File: config.mk
export PLATFORM = asap7
export DESIGN_NAME = pe_packet_dispatcher
export DESIGN_NICKNAME = d
export VERILOG_FILES = /design/src/rtl/pe_packet_dispatcher.sv
export SDC_FILE = /design/constraint.sdc
export NUM_CORES = 1
export LEC_CHECK = 0
export BUFFER_PORTS_ARGS = -buffer_cell BUFx4_ASAP7_75t_R
export CAP_MARGIN = 0
export CORE_MARGIN = 1
export CORE_UTILIZATION = 54
export CORNER = TC
export CTS_CLUSTER_SIZE = 8
export DETAILED_ROUTE_END_ITERATION = 10
export PLACE_DENSITY_LB_ADDON = 0.3
export SYNTH_ARGS = -nofsm -noshare
export SYNTH_HDL_FRONTEND = slang
export SYNTH_SLANG_ARGS = --single-unit
File: constraint.sdc
# times in ps, capacitances in fF
create_clock -name clk -period 500 [get_ports clk]
set_input_delay 100 -clock clk [delete_from_list [all_inputs] [get_ports clk]]
set_output_delay 100 -clock clk [all_outputs]
set_load 2 [all_outputs]
File: src/rtl/pe_packet_dispatcher.sv
// Transmit side of the PE broadcast bus: reads 4-element buffer words and tags each with a packet_idx.
// Optional build macro DISPATCH_STALL_CNT_EN adds a saturating stall_cycles counter output.
//
// state | meaning
// IDLE  | waiting for start
// READ  | buffer read strobe for packet k
// WAIT  | capture read data into the held packet
// SEND  | offer packet; held while the target slot is busy
// FIN   | done pulse, then back to IDLE
module pe_packet_dispatcher #(
    parameter int ADDR_W      = 12,
    parameter int NPKT_W      = 10,
    parameter int IDX_SLOTS   = 32,
    parameter int IFDATA_SIZE = 8
) (
    input  logic                       clk,
    input  logic                       rst_n,
    input  logic                       start,
    input  logic                       abort,
    input  logic                       op_stage,
    input  logic [ADDR_W-1:0]          cfg_base_addr,
    input  logic [NPKT_W-1:0]          cfg_num_pkts,
    input  logic [2:0]                 cfg_rows,
    input  logic [4:0]                 cfg_idx_span,
    input  logic [IDX_SLOTS-1:0]       idx_busy,
    output logic                       buf_rd_en,
    output logic [ADDR_W-1:0]          buf_rd_addr,
    input  logic [4*IFDATA_SIZE-1:0]   buf_rd_data,
    output logic [4*IFDATA_SIZE+5:0]   pe_packet,
    output logic                       busy,
    output logic                       done,
    output logic                       err
`ifdef DISPATCH_STALL_CNT_EN
    ,
    output logic [15:0]                stall_cycles
`endif
);

    // op_stage encoding: 0 = LOAD_FILTER, 1 = CONV
    localparam logic OP_CONV = 1'b1;

    typedef enum logic [2:0] {IDLE, READ, WAIT, SEND, FIN} state_t;

    state_t                   state, state_d;
    logic                     op_q;
    logic [2:0]               rows_q;
    logic [4:0]               span_q;
    logic [ADDR_W-1:0]        addr_q;
    logic [NPKT_W-1:0]        left_q;
    logic [2:0]               row_q;
    logic [1:0]               filt_q;
    logic [4:0]               conv_q;
    logic [4*IFDATA_SIZE-1:0] data_q;

    logic [4:0] cur_idx;
    logic       slot_busy;
    logic       send_fire;
    logic       start_acc;

    assign cur_idx   = (op_q == OP_CONV) ? conv_q : {filt_q, row_q};
    assign slot_busy = idx_busy[cur_idx];
    assign send_fire = (state == SEND) && !slot_busy && !abort;
    assign start_acc = (state == IDLE) && start && !abort;

    always_ff @(posedge clk or negedge rst_n) begin
        if (!rst_n) state <= IDLE;
        else        state <= state_d;
    end

    always_comb begin
        state_d     = state;
        buf_rd_en   = 1'b0;
        buf_rd_addr = addr_q;
        done        = 1'b0;
        busy        = (state != IDLE);
        err         = start && (state != IDLE) && !abort;
        pe_packet   = {send_fire, cur_idx, data_q};
        if (abort) begin
            state_d = IDLE;
        end else begin
            case (state)
                IDLE: if (start) state_d = (cfg_num_pkts == '0) ? FIN : READ;
                READ: begin
                    buf_rd_en = 1'b1;
                    state_d   = WAIT;
                end
                WAIT: state_d = SEND;
                SEND: if (!slot_busy) state_d = (left_q == NPKT_W'(1)) ? FIN : READ;
                FIN: begin
                    done    = 1'b1;
                    state_d = IDLE;
                end
                default: state_d = IDLE;
            endcase
        end
    end

    // CONV span of 0 behaves as 32: span-1 wraps to 31 in 5 bits
    always_ff @(posedge clk or negedge rst_n) begin
        if (!rst_n) begin
            op_q   <= 1'b0;
            rows_q <= '0;
            span_q <= '0;
            addr_q <= '0;
            left_q <= '0;
            row_q  <= '0;
            filt_q <= '0;
            conv_q <= '0;
            data_q <= '0;
        end else if (abort) begin
            addr_q <= '0;
            left_q <= '0;
            row_q  <= '0;
            filt_q <= '0;
            conv_q <= '0;
            data_q <= '0;
        end else if (start_acc) begin
            op_q   <= op_stage;
            rows_q <= cfg_rows;
            span_q <= cfg_idx_span;
            addr_q <= cfg_base_addr;
            left_q <= cfg_num_pkts;
            row_q  <= '0;
            filt_q <= '0;
            conv_q <= '0;
        end else begin
            if (state == WAIT) data_q <= buf_rd_data;
            if (send_fire) begin
                addr_q <= addr_q + ADDR_W'(1);
                left_q <= left_q - NPKT_W'(1);
                if (row_q == rows_q - 3'd1) begin
                    row_q  <= '0;
                    filt_q <= filt_q + 2'd1;
                end else begin
                    row_q <= row_q + 3'd1;
                end
                if (conv_q == span_q - 5'd1) conv_q <= '0;
                else                         conv_q <= conv_q + 5'd1;
            end
        end
    end

`ifdef DISPATCH_STALL_CNT_EN
    always_ff @(posedge clk or negedge rst_n) begin
        if (!rst_n)
            stall_cycles <= '0;
        else if (start_acc)
            stall_cycles <= '0;
        else if ((state == SEND) && slot_busy && !abort && (stall_cycles != 16'hFFFF))
            stall_cycles <= stall_cycles + 16'd1;
    end
`endif

endmodule

**After elaboration in Yosys (flattened, before gate mapping)**

Cells that the tools add are included.

- Memories kept: 0
- Input bits: 99
- Memory bits (writable): 0
- Flip-flop bits (word level): 76
- Latch bits: 0
- ROM bits: 0
- Word-level logic and storage cells: 81

- Div/mod/pow operators: 0
- Bitwise gates (word level): 1
- Add/sub/neg operators: 7
- $mul: 0
- Magnitude comparators: 1
- Reductions and logical operators: 18
- Equality and inequality tests: 10
- Multiplexer cells: 34
- Shifts and indexed selects: 0

Operator list:

| operator | number |
|---|---|
| $mux 32 | 3 |
| $mux 12 | 3 |
| $mux 10 | 3 |
| $mux 3 | 9 |
| $mux 5 | 5 |
| $add 12x1->12 const B | 1 |
| $pmux 3 s4 | 1 |
| $eq 10x1->1 const B | 1 |
| $logic_not 10->1 | 1 |
| $sub 10x1->10 const B | 1 |
| $reduce_bool 3->1 | 3 |
| $mux 2 | 4 |
| $reduce_and 2->1 | 4 |
| $eq 3x2->1 const B | 2 |
| $logic_and 1x1->1 | 6 |
| $lt 5x6->1 const B | 1 |
| $ne 3x3->1 const B | 2 |
| $add 5x1->5 const B | 1 |
| $bmux 1 s5 | 1 |
| $eq 5x5->1 | 1 |
| $mux 1 | 5 |
| $sub 5x1->5 const B | 1 |
| $add 3x1->3 const B | 1 |
| $eq 3x1->1 const B | 1 |
| other kinds (9) | 10 |

**Depth between registers and ports, before layout**

Gate-level depths: netlist (run 1).

- Word-level depth: 9
- Gate-level depth with buffers: 13
- Mapped depth without buffers: 9

**Worst setup path after synthesis (run 1)**

No wires, ideal clock.

- Path type: register -> output
- Start: register op_q
- End: output port pe_packet[37]
- Data required time: 400.0 ps
- Stages on the path, launching flop included: 11
- Slack: 42.6 ps
- Arrival time: 357.4 ps
- Cells stage by stage: DFFASRHQNx1 > BUFx4f > BUFx3 > OA211x2 > AO21x1 > AO22x1 > OR4x1 > AOI21x1 > BUFx2 > AND2x2 > BUFx2

- Cells in the longest elaborated chain, start to end: 6

RTL lines:

| item | line | RTL |
|---|---|---|
| start, declared | 45 | `logic op_q;` |
| start signal, assigned | 118 | `op_q <= op_stage;` |
| $mux 5 | 60 | `assign cur_idx = (op_q == OP_CONV) ? conv_q : {filt_q, row_q};` |
| $bmux 1 s5 | 61 | `assign slot_busy = idx_busy[cur_idx];` |
| $mux 1 (not written as such) | 61 |  |
| $logic_not 1->1 | -- |  |
| $logic_and 1x1->1 (2 in series) | 62 | `assign send_fire = (state == SEND) && !slot_busy && !abort;` |
| end, declared | 29 | `output logic [4*IFDATA_SIZE+5:0] pe_packet,` |

No other way between the ends. The select of a mux whose other input is x is not followed.

**Worst setup path in the final report (run 1)**

Same ends and word-level chain as after synthesis.

==> implementation parameters, run 1 <==
Parameter                              Value

Run status
  Result of the run ... complete, no violations

Place
  Port-buffer cells ... between 150 and 200
  Last weighted congestion value of the routability-driven placer ... 0.571
  Worst setup slack before clock tree synthesis ... 51.5 ps
  Placed cell areas ... 89.8 µm²
  Hpwl dp ... 1300 µm

Critical path
  Data arrival time of the worst path ... 386 ps
  Setup crit end kind ... primary output
  Startpoint kind of the worst setup timing path ... flip-flop
  Chain of cells forming the critical path ... BUFx3, BUFx6f, OA211x2, AO21x1, AO22x2, OR4x1, AOI21x1, AND2x2, BUFx4f
  Delay contributed by the slowest stage of the critical path ... roughly 80 ps
  Slowest cell on crit path ... DFFASRHQNx1
  Required time reported for the critical path endpoint ... approximately 400 ps
  Type of the worst setup path ... reg2out
  Critical-path maximum fanout ... 6

GRT
  First-pass GRT wire length ... between 2000 and 3000 µm
  Combined global-route utilization of all metal layers ... 11.7%
  Via count of the first global-routing pass ... ~5700
  GR Util M2 ... 27.6%
  Layer carrying the most global-route usage ... M2
  GRT M3 Usage ... 22.8%
  GR Layer Usage M4 ... just over 3%
  Total grt overflow ... 0
  Pin count of the biggest net entering global routing ... 77

STA
  Transition time of the tightest slew-check pin ... 198 ps
  Final hold violation count ... 0
  Accumulated negative setup slack ... 0 ps
  Share of the clock period used by the worst path after layout ... 97.2%
  Time the worst path needs with I/O delays and setup ... 486 ps
  Max-slew violation total from the final report ... 0
  Final setup vio count ... 0
  Normalized max-slew margin ... 38.3%
  Final worst-path setup slack ... 14.1 ps
  Setup clock skew after layout ... 4.27 ps
  RSZ-0062 raised after global routing ... false
  Fmax ... 2060 MHz

Route
  Total via count after detailed routing ... 6328
  DRC errors left ... 0
  Amount of wire on M4 after detailed routing ... approximately 250 µm
  Total Routed Length ... 1760 µm
  Routed M3 length ... 841 µm
  Antenna viol nets, final ... 0
  First-pass iteration count of the detailed router ... 4
  Initial DRC count ... 207
  Wire length on M2 ... 585 µm
  Vias per std cell ... 7.44
  Detailed-route wire length per cell ... 2.07 µm

Layout
  Area growth, synth to finish ... 32.3%
  Nets ... roughly 860
  Final Instance Area ... 93.5 µm²
  Share of post-route cells with drive strength above 1 ... 37.2%
  Number of antenna diodes ... 0

CTS
  CTS max path bufs ... 2
  Clock tree sinks ... 76
  Buffer type at the clock tree root ... BUFx4
  Maximum level of the CTS H-tree ... 3
  Number of buffers inserted for hold repair after clock tree synthesis ... 0
  TritonCTS clock tree ... built
  Latest clock arrival within the worst-skew pair ... about 64 ps
  Register clock-pin slew on the reported worst setup and hold paths ... 26 ps
  Clock buffers created by TritonCTS ... 9

Floorplan
  Total die area ... 181 µm²
  Area inside the core boundary ... 129 µm²
  Die width ... 13.4 µm
  Cell Rows ... 42
  Initial cell density of the core ... ~55%
  Top-level port count ... 153
  Height of the die ... about 13 µm

Yosys
  Syn Area/Cell ... 0.132 µm²
  Number of cells produced by synthesis ... 536
  Syn Std Cell Area ... 70.6 µm²
  Top area cells in the synthesized netlist ... DFFASRHQNx1, AO32x1, INVx1, AO21x1, NAND2x1
  Sequential fraction of the synthesis area ... 40.8%
  Register bit total from synthesis ... 76
  Portion of synthesized cell area occupied by the leading cell type ... 40.8%
  Total number of yosys warnings ... 1
  Number of unique standard cell types used by synthesis ... 36
  Dominant register cell in the synthesized netlist ... DFFASRHQNx1
  Post-synth ARST share ... 100%
  Library cell with the largest summed area after synthesis ... DFFASRHQNx1

Job
  Count of maximum capacitance violations ... 0

Power and ir drop
  Switching power ... 341 µW
  Power density normalized to cell area ... 8910 nW/µm²
  Switching share of power ... between 40% and 50%
  Internal Dissipation ... 492 µW
  Logic pwr share ... 58.3%
  VDD IR max ... 0.00395 V
  Sequential cell fraction of total power ... between 20% and 30%
  Leakage ... about 0.075 µW
  Clock share of power ... 13.5%

Worst hold path
  Hold Path Class ... in2reg
==> flip-flops by register name, summed over array words and instances, names as in the netlist <==
signal and flops:
buf_rd_addr 12, conv_q 5, data_q 32, filt_q 2, left_q 10, op_q 1
row_q 3, rows_q 3, span_q 5, state 3
==> final cells by class <==
| type | instances | area, µm² |
|---|---|---|
| Multi-Input combinational cell | 325 | 34.5 |
| Clock inverter | 4 | 0.612 |
| Inverter | 95 | 4.21 |
| Tap cell | 84 | 2.45 |
| Timing Repair Buffer | 180 | 18.4 |
| Tie cell | 76 | 3.32 |
| Fill cell | 688 | 35.7 |
| Clock buffer | 11 | 1.17 |
| Sequential cell | 76 | 28.8 |
==> cells in the final DEF, fill, tap and decap left out, types with 4 or more instances in the layout <==
| cell type | netlist | final |
|---|---|---|
| AND2x2 | 27 | 27 |
| AND3x1 | 18 | 18 |
| AND4x1 | 7 | 7 |
| AO211x2 | 4 | 4 |
| AO21x1 | 43 | 42 |
| AO221x1 | 4 | 4 |
| AO22x1 | 7 | 5 |
| AO32x1 | 52 | 52 |
| AO33x2 | 11 | 11 |
| AOI21x1 | 6 | 6 |
| AOI22x1 | 4 | 4 |
| BUFx3 | 3 | 20 |
| BUFx4 | 0 | 160 |
| BUFx6f | 4 | 6 |
| DFFASRHQNx1 | 76 | 76 |
| INVx1 | 93 | 92 |
| NAND2x1 | 39 | 38 |
| NOR2x1 | 13 | 12 |
| OA211x2 | 11 | 11 |
| OA21x2 | 11 | 11 |
| OAI21x1 | 6 | 6 |
| OR2x2 | 8 | 8 |
| OR3x1 | 21 | 21 |
| OR4x1 | 9 | 9 |
| OR5x1 | 5 | 5 |
| TIEHIx1 | 1 | 76 |
| XNOR2x2 | 6 | 6 |
==> final timing paths <==
| kind | startpoint | endpoint | slack, ps | cells after the start |
|---|---|---|---|---|
| max | op_q | pe_packet[37] | 14 | 9 |
| min in group asynchronous | rst_n | op_q | 66 | 1 |
| max in group asynchronous | rst_n | data_q[23] | 385 | 1 |
| min reg2reg | left_q[3] | left_q[3] | 63 | 1 |
| min | buf_rd_data[7] | data_q[7] | 59 | 2 |
| max reg2reg | op_q | left_q[9] | 64 | 10 |
==> metal layers <==
layer | vias to the layer above | share of wire, %
M7 | - | 0
M6 | 0 | 0
M5 | 0 | 4.7
M4 | 90 | 14
M3 | 644 | 48
M2 | 3306 | 33
M1 | 2288 | -
==> cells in the mapped netlist (8+ instances only) <==
cell type    instances
DFFASRHQNx1         76
OR3x1               21
AO32x1              52
AO21x1              43
OR2x2                8
INVx1               93
AND2x2              27
OR4x1                9
AO33x2              11
AND3x1              18
OA211x2             11
OA21x2              11
BUFx2               31
NAND2x1             39
NOR2x1              13
==> power groups by stage <==
stage               Combinational [µW]  Sequential, µW  Clock, µW
floorplan                          361             228          0
global placement                   445             237          0
detailed placement                 453             239          0
CTS                                458             235        113
global route                       506             238        118
finish                             486             235        112
==> through the flow <==
step / hold slack (ps) / total power [µW] / util (%) / std cells
2_1_floorplan: 60.2 / 589 / - / 611
3_3_place_gp: 63.9 / 683 / 69.5 / 820
3_5_place_dp: 64.3 / 692 / 69.5 / 820
4_1_cts: 58.3 / 805 / 71.2 / 837
5_1_grt: 55.9 / 862 / 72.3 / 851
6_report: 58.9 / 833 / 72.3 / 851
==> kinds of logic (layout without fill, tap and decap cells) <==
kind of cell	Yosys count	after routing	synth area share, %
buffers and inverters	134	290	10.5
other	1	76	0.0619
XOR/XNOR	8	8	1.82
AO/OA/AOI/OAI	163	163	26.7
flip-flops	76	76	40.8
AND/OR/NAND/NOR	154	154	20.1
==> what timing repair did <==
action / in CTS / in global routing
pin swaps: 0 / 3
resized for setup: 7 / 8
endpoints found under the setup margin: 1 / 1
cloned: 0 / 1
setup buffers: 2 / 13
==> worst max-delay path: cells and delay by family, from the launching register on <==
family                 cells  cell delay, ps
flip-flops                 1              80
AND/OR/NAND/NOR            2              66
buffers and inverters      3              76
AO/OA/AOI/OAI              4              99
Note: power is estimated with default switching activity, not from simulation.
==> run 2, diff against run 1 <==
--- a/config.mk
+++ b/config.mk
@@ -13,6 +13,8 @@
 export CTS_CLUSTER_SIZE = 8
 export DETAILED_ROUTE_END_ITERATION = 10
 export PLACE_DENSITY_LB_ADDON = 0.3
+export SETUP_SLACK_MARGIN = 40.0
+export SLEW_MARGIN = 15
 export SYNTH_ARGS = -nofsm -noshare
 export SYNTH_HDL_FRONTEND = slang
 export SYNTH_SLANG_ARGS = --single-unit
==> implementation parameters, run 2 (same netlist as run 1, synthesis figures left out) <==
Parameter                              Value

GRT
  Combined global-route utilization of all metal layers ... 11.8% (+0.13 points)
  Via count of the first global-routing pass ... 5797 (+1.4%)
  Total grt overflow ... 0 (unchanged)
  Pin count of the biggest net entering global routing ... 77 (unchanged)
  First-pass GRT wire length ... 2790 µm (+1.3%)

Route
  Total Routed Length ... 1750 µm (-0.85%)
  Detailed-route wire length per cell ... 2.05 µm (-0.74%)
  Antenna viol nets, final ... 0 (unchanged)
  Initial DRC count ... 200 (-3.4%)
  Vias per std cell ... 7.46 (+0.37%)
  DRC errors left ... 0 (unchanged)
  First-pass iteration count of the detailed router ... 4 (unchanged)
  Total via count after detailed routing ... 6344 (+0.25%)

Layout
  Number of antenna diodes ... 0 (unchanged)
  Max reg flops ... 32 (unchanged)
  Register ranked first by flip-flop count ... data_q
  Area growth, synth to finish ... 32.2%
  Share of the core filled with cells in the final layout ... 72.3% (-0.090 points)
  Commonest cells after routing, fill and taps aside ... BUFx4, INVx1, DFFASRHQNx1, TIEHIx1, AO32x1
  Share of post-route cells with drive strength above 1 ... 36.9% (-0.21 points)
  Nets ... 861 (-0.12%)
  Leading cell type in the layout, fill and taps excluded ... BUFx4

Critical path
  Critical-path maximum fanout ... 8 (+2)
  Chain of cells forming the critical path ... BUFx6f, BUFx6f, OR3x1, OA21x2, AO221x1, OAI22x1, OR4x1, AOI21x1, AND2x2, BUFx6f
  Category of cells accounting for the largest share of critical-path delay ... compound AO/OA/AOI/OAI gates
  Worst path most repeated cell ... BUFx6f
  R2R setup slack ... 54 ps (-11 ps)
  Setup crit end kind ... primary output
  R2R Path Start ... op_q
  Length in cells of the worst reg-to-reg path ... 11 (+1)
  Endpoint of the lowest-slack register-to-register path ... buf_rd_addr[3]
  Delay contributed by the slowest stage of the critical path ... 81 ps (about the same)
  Type of the worst setup path ... reg2out
  Slowest cell on crit path ... DFFASRHQNx1
  Number of buffers and inverters on the critical path ... 3 (unchanged)
  Required time reported for the critical path endpoint ... 400 ps (about the same)
  Data arrival time of the worst path ... 387 ps (about the same)
  Startpoint kind of the worst setup timing path ... flip-flop

STA
  RSZ-0062 raised after global routing ... true
  Normalized max-slew margin ... 20.4% (-18 points)
  Final setup vio count ... 0 (unchanged)
  Final hold violation count ... 0 (unchanged)
  Fmax ... 2050 MHz (-0.24%)
  Max-slew violation total from the final report ... 0 (unchanged)
  Setup clock skew after layout ... 4.45 ps (+0.179 ps)
  Share of the clock period used by the worst path after layout ... 97.4% (+0.23 points)
  Accumulated negative setup slack ... 0 ps (unchanged)
  Transition time of the tightest slew-check pin ... 255 ps (+57.2 ps)
  Time the worst path needs with I/O delays and setup ... 487 ps (+1.16 ps)

Floorplan
  Initial cell density of the core ... 54.7% (unchanged)
  Die width ... 13.4 µm (unchanged)
  Cell Rows ... 42 (unchanged)
  Height of the die ... 13.4 µm (unchanged)
  Area inside the core boundary ... 129 µm² (unchanged)
  Total die area ... 181 µm² (unchanged)
  Top-level port count ... 153 (unchanged)

CTS
  Clock tree sinks ... 76 (unchanged)
  CTS max path bufs ... 2 (unchanged)
  Clock buffers created by TritonCTS ... 9 (unchanged)
  TritonCTS clock tree ... built
  Latest clock arrival within the worst-skew pair ... 64 ps (about the same)
  Register clock-pin slew on the reported worst setup and hold paths ... 24 ps (-3 ps)
  Maximum level of the CTS H-tree ... 3 (unchanged)
  Buffer type at the clock tree root ... BUFx4
  Number of buffers inserted for hold repair after clock tree synthesis ... 0 (unchanged)

Place
  Last weighted congestion value of the routability-driven placer ... 0.571 (unchanged)
  Port-buffer cells ... 152 (unchanged)
  Hpwl dp ... 1300 µm (unchanged)

Worst hold path
  Hold Path Class ... in2async

Power and ir drop
  Switching share of power ... 40.8% (-0.14 points)
  Power density normalized to cell area ... 8940 nW/µm² (+0.37%)
  Logic pwr share ... 58.4% (about the same)
  Clock share of power ... 13.4% (about the same)
  Switching power ... 341 µW (about the same)
  VDD IR max ... 0.00392 V (-0.67%)
  Internal Dissipation ... 494 µW (+0.47%)
  Leakage ... 0.0750 µW (-0.38%)
  Sequential cell fraction of total power ... 28.2% (about the same)

Run status
  Result of the run ... complete, no violations

Job
  Count of maximum capacitance violations ... 0 (unchanged)
run 2: cell type report:
| cell class | count | area (µm²) |
|---|---|---|
| Timing Repair Buffer | 179 | 18.3 |
| Multi-Input combinational cell | 325 | 34.5 |
| Inverter | 95 | 4.21 |
| Fill cell | 685 | 35.9 |
| Tie cell | 76 | 3.32 |
| Clock buffer | 11 | 1.17 |
| Tap cell | 84 | 2.45 |
| Clock inverter | 4 | 0.612 |
| Sequential cell | 76 | 28.8 |
run 2: through the flow:
stage / cells / hold WS (ps) / setup WS [ps] / cell area, µm² / power (µW)
after global routing: 850 / 55.9 / 2.00 / 93.4 / 864
after floorplan: 611 / 60.2 / 42.6 / 73.9 / 589
after detailed placement: 820 / 64.3 / 51.5 / 89.8 / 692
final: 850 / 54.2 / 13.0 / 93.4 / 835
after CTS: 848 / 58.3 / 16.1 / 93.1 / 827
after global placement: 820 / 63.9 / 57.0 / 89.8 / 683
run 2: how the worst max path moves through the flow:
stage | slack (ps) | endpoint | startpoint | cells past startpoint
detailed placement | 51 | left_q[9] | op_q | 10
global route | 2 | pe_packet[37] | op_q | 9
floorplan | 43 | pe_packet[37] | op_q | 10
global placement | 57 | left_q[6] | op_q | 10
finish | 13 | pe_packet[37] | op_q | 10
CTS | 16 | pe_packet[37] | op_q | 9
run 2: layer usage:
| layer | vias up | wire, µm | GRT usage [%] |
|---|---|---|---|
| M7 | - | 0 | 0 |
| M1 | 2286 | - | - |
| M6 | 0 | 0 | 0 |
| M4 | 90 | 222 | 3.08 |
| M3 | 592 | 839 | 23.2 |
| M2 | 3376 | 606 | 27.8 |
| M5 | 0 | 77 | 3.94 |
run 2: power by group through the flow:
stage	Combinational [µW]	Clock, µW	Sequential [µW]
finish	488	112	236
floorplan	361	0	228
CTS	479	113	235
detailed placement	453	0	239
global route	507	118	239
global placement	445	0	237
run 2: worst register-to-register path: stages, from the launching register on:
cell         delay, ps
DFFASRHQNx1         81
BUFx6f              34
AND2x4              24
AO21x1              28
AND2x2              24
AO22x2              27
OR4x1               43
BUFx3               23
AO21x1              39
BUFx3               40
OR3x1               36
AO33x2              43
run 2: repair_timing:
item / CTS / global route
gates cloned: 1 / 0
gates resized for setup: 14 / 3
setup buffers: 12 / 2
pin swaps: 6 / 2
endpoints found under the setup margin: 1 / 13
==> run 3, diff against run 2 <==
--- a/config.mk
+++ b/config.mk
@@ -12,7 +12,8 @@
 export CORNER = TC
 export CTS_CLUSTER_SIZE = 8
 export DETAILED_ROUTE_END_ITERATION = 10
-export PLACE_DENSITY_LB_ADDON = 0.3
+export GPL_ROUTABILITY_DRIVEN = 1
+export PLACE_DENSITY = 0.79
 export SETUP_SLACK_MARGIN = 40.0
 export SLEW_MARGIN = 15
 export SYNTH_ARGS = -nofsm -noshare
==> implementation parameters, run 3 (same netlist as run 1, synthesis figures left out) <==
Parameter                              Value

Layout
  Share of post-route cells with drive strength above 1 ... 36.9% (unchanged)
  Commonest cells after routing, fill and taps aside ... BUFx4, INVx1, DFFASRHQNx1, TIEHIx1, AO32x1
  Nets ... 861 (unchanged)
  Register ranked first by flip-flop count ... data_q
  Number of antenna diodes ... 0 (unchanged)
  Max reg flops ... 32 (unchanged)
  Leading cell type in the layout, fill and taps excluded ... BUFx4
  Area growth, synth to finish ... 31.4%

Worst hold path
  Hold Path Class ... in2async

Power and ir drop
  Leakage ... 0.0743 µW (-0.95%)
  Power density normalized to cell area ... 8900 nW/µm² (-0.45%)
  VDD IR max ... 0.00353 V (-10%)

GRT
  Layer carrying the most global-route usage ... M2
  Total grt overflow ... 0 (unchanged)
  GRT M3 Usage ... 21.7% (-1.4 points)
  Via count of the first global-routing pass ... 5599 (-3.4%)
  GR Util M2 ... 27.2% (-0.57 points)
  Combined global-route utilization of all metal layers ... 11.5% (-0.32 points)
  First-pass GRT wire length ... 2690 µm (-3.4%)
  Pin count of the biggest net entering global routing ... 77 (unchanged)
  GR Layer Usage M4 ... 3.75% (+0.67 points)

CTS
  CTS max path bufs ... 2 (unchanged)
  Clock tree sinks ... 76 (unchanged)
  Buffer type at the clock tree root ... BUFx4
  Clock buffers created by TritonCTS ... 9 (unchanged)
  TritonCTS clock tree ... built
  Maximum level of the CTS H-tree ... 3 (unchanged)
  Number of buffers inserted for hold repair after clock tree synthesis ... 0 (unchanged)
  Register clock-pin slew on the reported worst setup and hold paths ... 25 ps (about the same)
  Latest clock arrival within the worst-skew pair ... 65 ps (about the same)

Job
  Count of maximum capacitance violations ... 0 (unchanged)

STA
  Share of the clock period used by the worst path after layout ... 96.5% (-0.94 points)
  Accumulated negative setup slack ... 0 ps (unchanged)
  Final hold violation count ... 0 (unchanged)
  Final setup vio count ... 0 (unchanged)
  Fmax ... 2070 MHz (+0.97%)
  Time the worst path needs with I/O delays and setup ... 482 ps (-4.68 ps)
  RSZ-0062 raised after global routing ... true
  Transition time of the tightest slew-check pin ... 233 ps (-22.0 ps)
  Normalized max-slew margin ... 27.3% (+6.9 points)
  Setup clock skew after layout ... 4.22 ps (-0.234 ps)
  Max-slew violation total from the final report ... 0 (unchanged)
  Hold WS ... 56.4 ps (+2.22 ps)

Route
  Vias per std cell ... 7.37 (-1.3%)
  Total Routed Length ... 1720 µm (-1.6%)
  Total via count after detailed routing ... 6262 (-1.3%)
  Initial DRC count ... 200 (unchanged)
  DRC errors left ... 0 (unchanged)
  Detailed-route wire length per cell ... 2.02 µm (-1.6%)
  Antenna viol nets, final ... 0 (unchanged)
  First-pass iteration count of the detailed router ... 4 (unchanged)

Place
  Hpwl dp ... 1280 µm (-1.6%)
  Last weighted congestion value of the routability-driven placer ... 0.574 (+0.54%)
  Port-buffer cells ... 152 (unchanged)

Floorplan
  Die width ... 13.4 µm (unchanged)
  Area inside the core boundary ... 129 µm² (unchanged)
  Height of the die ... 13.4 µm (unchanged)
  Initial cell density of the core ... 54.7% (unchanged)
  Total die area ... 181 µm² (unchanged)
  Cell Rows ... 42 (unchanged)
  Top-level port count ... 153 (unchanged)

Critical path
  Category of cells accounting for the largest share of critical-path delay ... compound AO/OA/AOI/OAI gates
  Data arrival time of the worst path ... 382 ps (-5 ps)
  Delay contributed by the slowest stage of the critical path ... 79 ps (-2 ps)
  R2R Path Start ... op_q
  Critical-path maximum fanout ... 7 (-1)
  Setup crit end kind ... primary output
  Chain of cells forming the critical path ... BUFx3, AND2x4, AO21x2, AO21x1, AO22x2, OR4x1, AOI21x1, AND2x2, BUFx6f
  Required time reported for the critical path endpoint ... 400 ps (about the same)
  Slowest cell on crit path ... DFFASRHQNx1
  Type of the worst setup path ... reg2out
  Number of buffers and inverters on the critical path ... 2 (-1)
  Startpoint kind of the worst setup timing path ... flip-flop
  Crit. Startpoint ... op_q

Run status
  Result of the run ... complete, no violations
## run 3: where the power goes
part / internal (µW) / switching (µW) / total, µW / leakage [µW]
combinational: 251 / 234 / 485 / 0.0612
clock: 39.7 / 66.7 / 106 / 0.00171
sequential: 196 / 38.8 / 235 / 0.0114
total: 487 / 339 / 826 / 0.0743
## run 3: worst register-to-register path, stage delays in order (launching register included)
cell	delay, ps
DFFASRHQNx1	79
BUFx3	30
AND2x4	18
AO21x2	36
AO21x1	28
AO22x2	28
OR4x1	39
BUFx3	23
AO21x1	54
NAND2x1	34
BUFx3	44
AO33x2	42
## run 3: path summary, 6_finish.rpt
kind,end,slack [ps],cells after the start
max in group asynchronous,left_q[8],376,1
hold reg to reg,buf_rd_addr[8],65,1
min in group clk,data_q[6],58,2
setup / recovery,pe_packet[37],18,9
setup reg to reg,buf_rd_addr[3],27,11
hold / removal,row_q[0],56,1
## run 3: metrics by stage
| stage | worst slack (ps) | power (µW) | instances | utilization [%] | area, µm² |
|---|---|---|---|---|---|
| 5_1_grt | 5.46 | 856 | 850 | 71.8 | 92.8 |
| 3_5_place_dp | 31.7 | 690 | 821 | 69.5 | 89.8 |
| 6_report | 17.7 | 826 | 850 | 71.8 | 92.8 |
| 4_1_cts | 18.0 | 825 | 850 | 71.8 | 92.8 |
| 3_3_place_gp | 39.8 | 684 | 821 | 69.5 | 89.8 |
| 2_1_floorplan | 42.6 | 589 | 611 | - | 73.9 |
## run 3: routing by layer
metal | routed length, µm | part of all wire [%]
M7 | 0 | 0
M3 | 811 | 47
M5 | 78 | 4.5
M4 | 212 | 12
M2 | 616 | 36
M6 | 0 | 0
## run 3: final cells by class
class / count / area, µm²
Clock buffer: 10 / 0.991
Clock inverter: 5 / 0.467
Fill cell: 711 / 36.4
Inverter: 95 / 4.21
Multi-Input combinational cell: 325 / 34.5
Sequential cell: 76 / 28.8
Tap cell: 84 / 2.45
Tie cell: 76 / 3.32
Timing Repair Buffer: 179 / 18.1
## run 3: repair_timing
action / 4_1_cts / 5_1_grt
resized for setup: 15 / 0
cloned: 1 / 0
setup buffers: 13 / 0
pin swaps: 6 / 0
setup endpoints to repair: 15 / 19
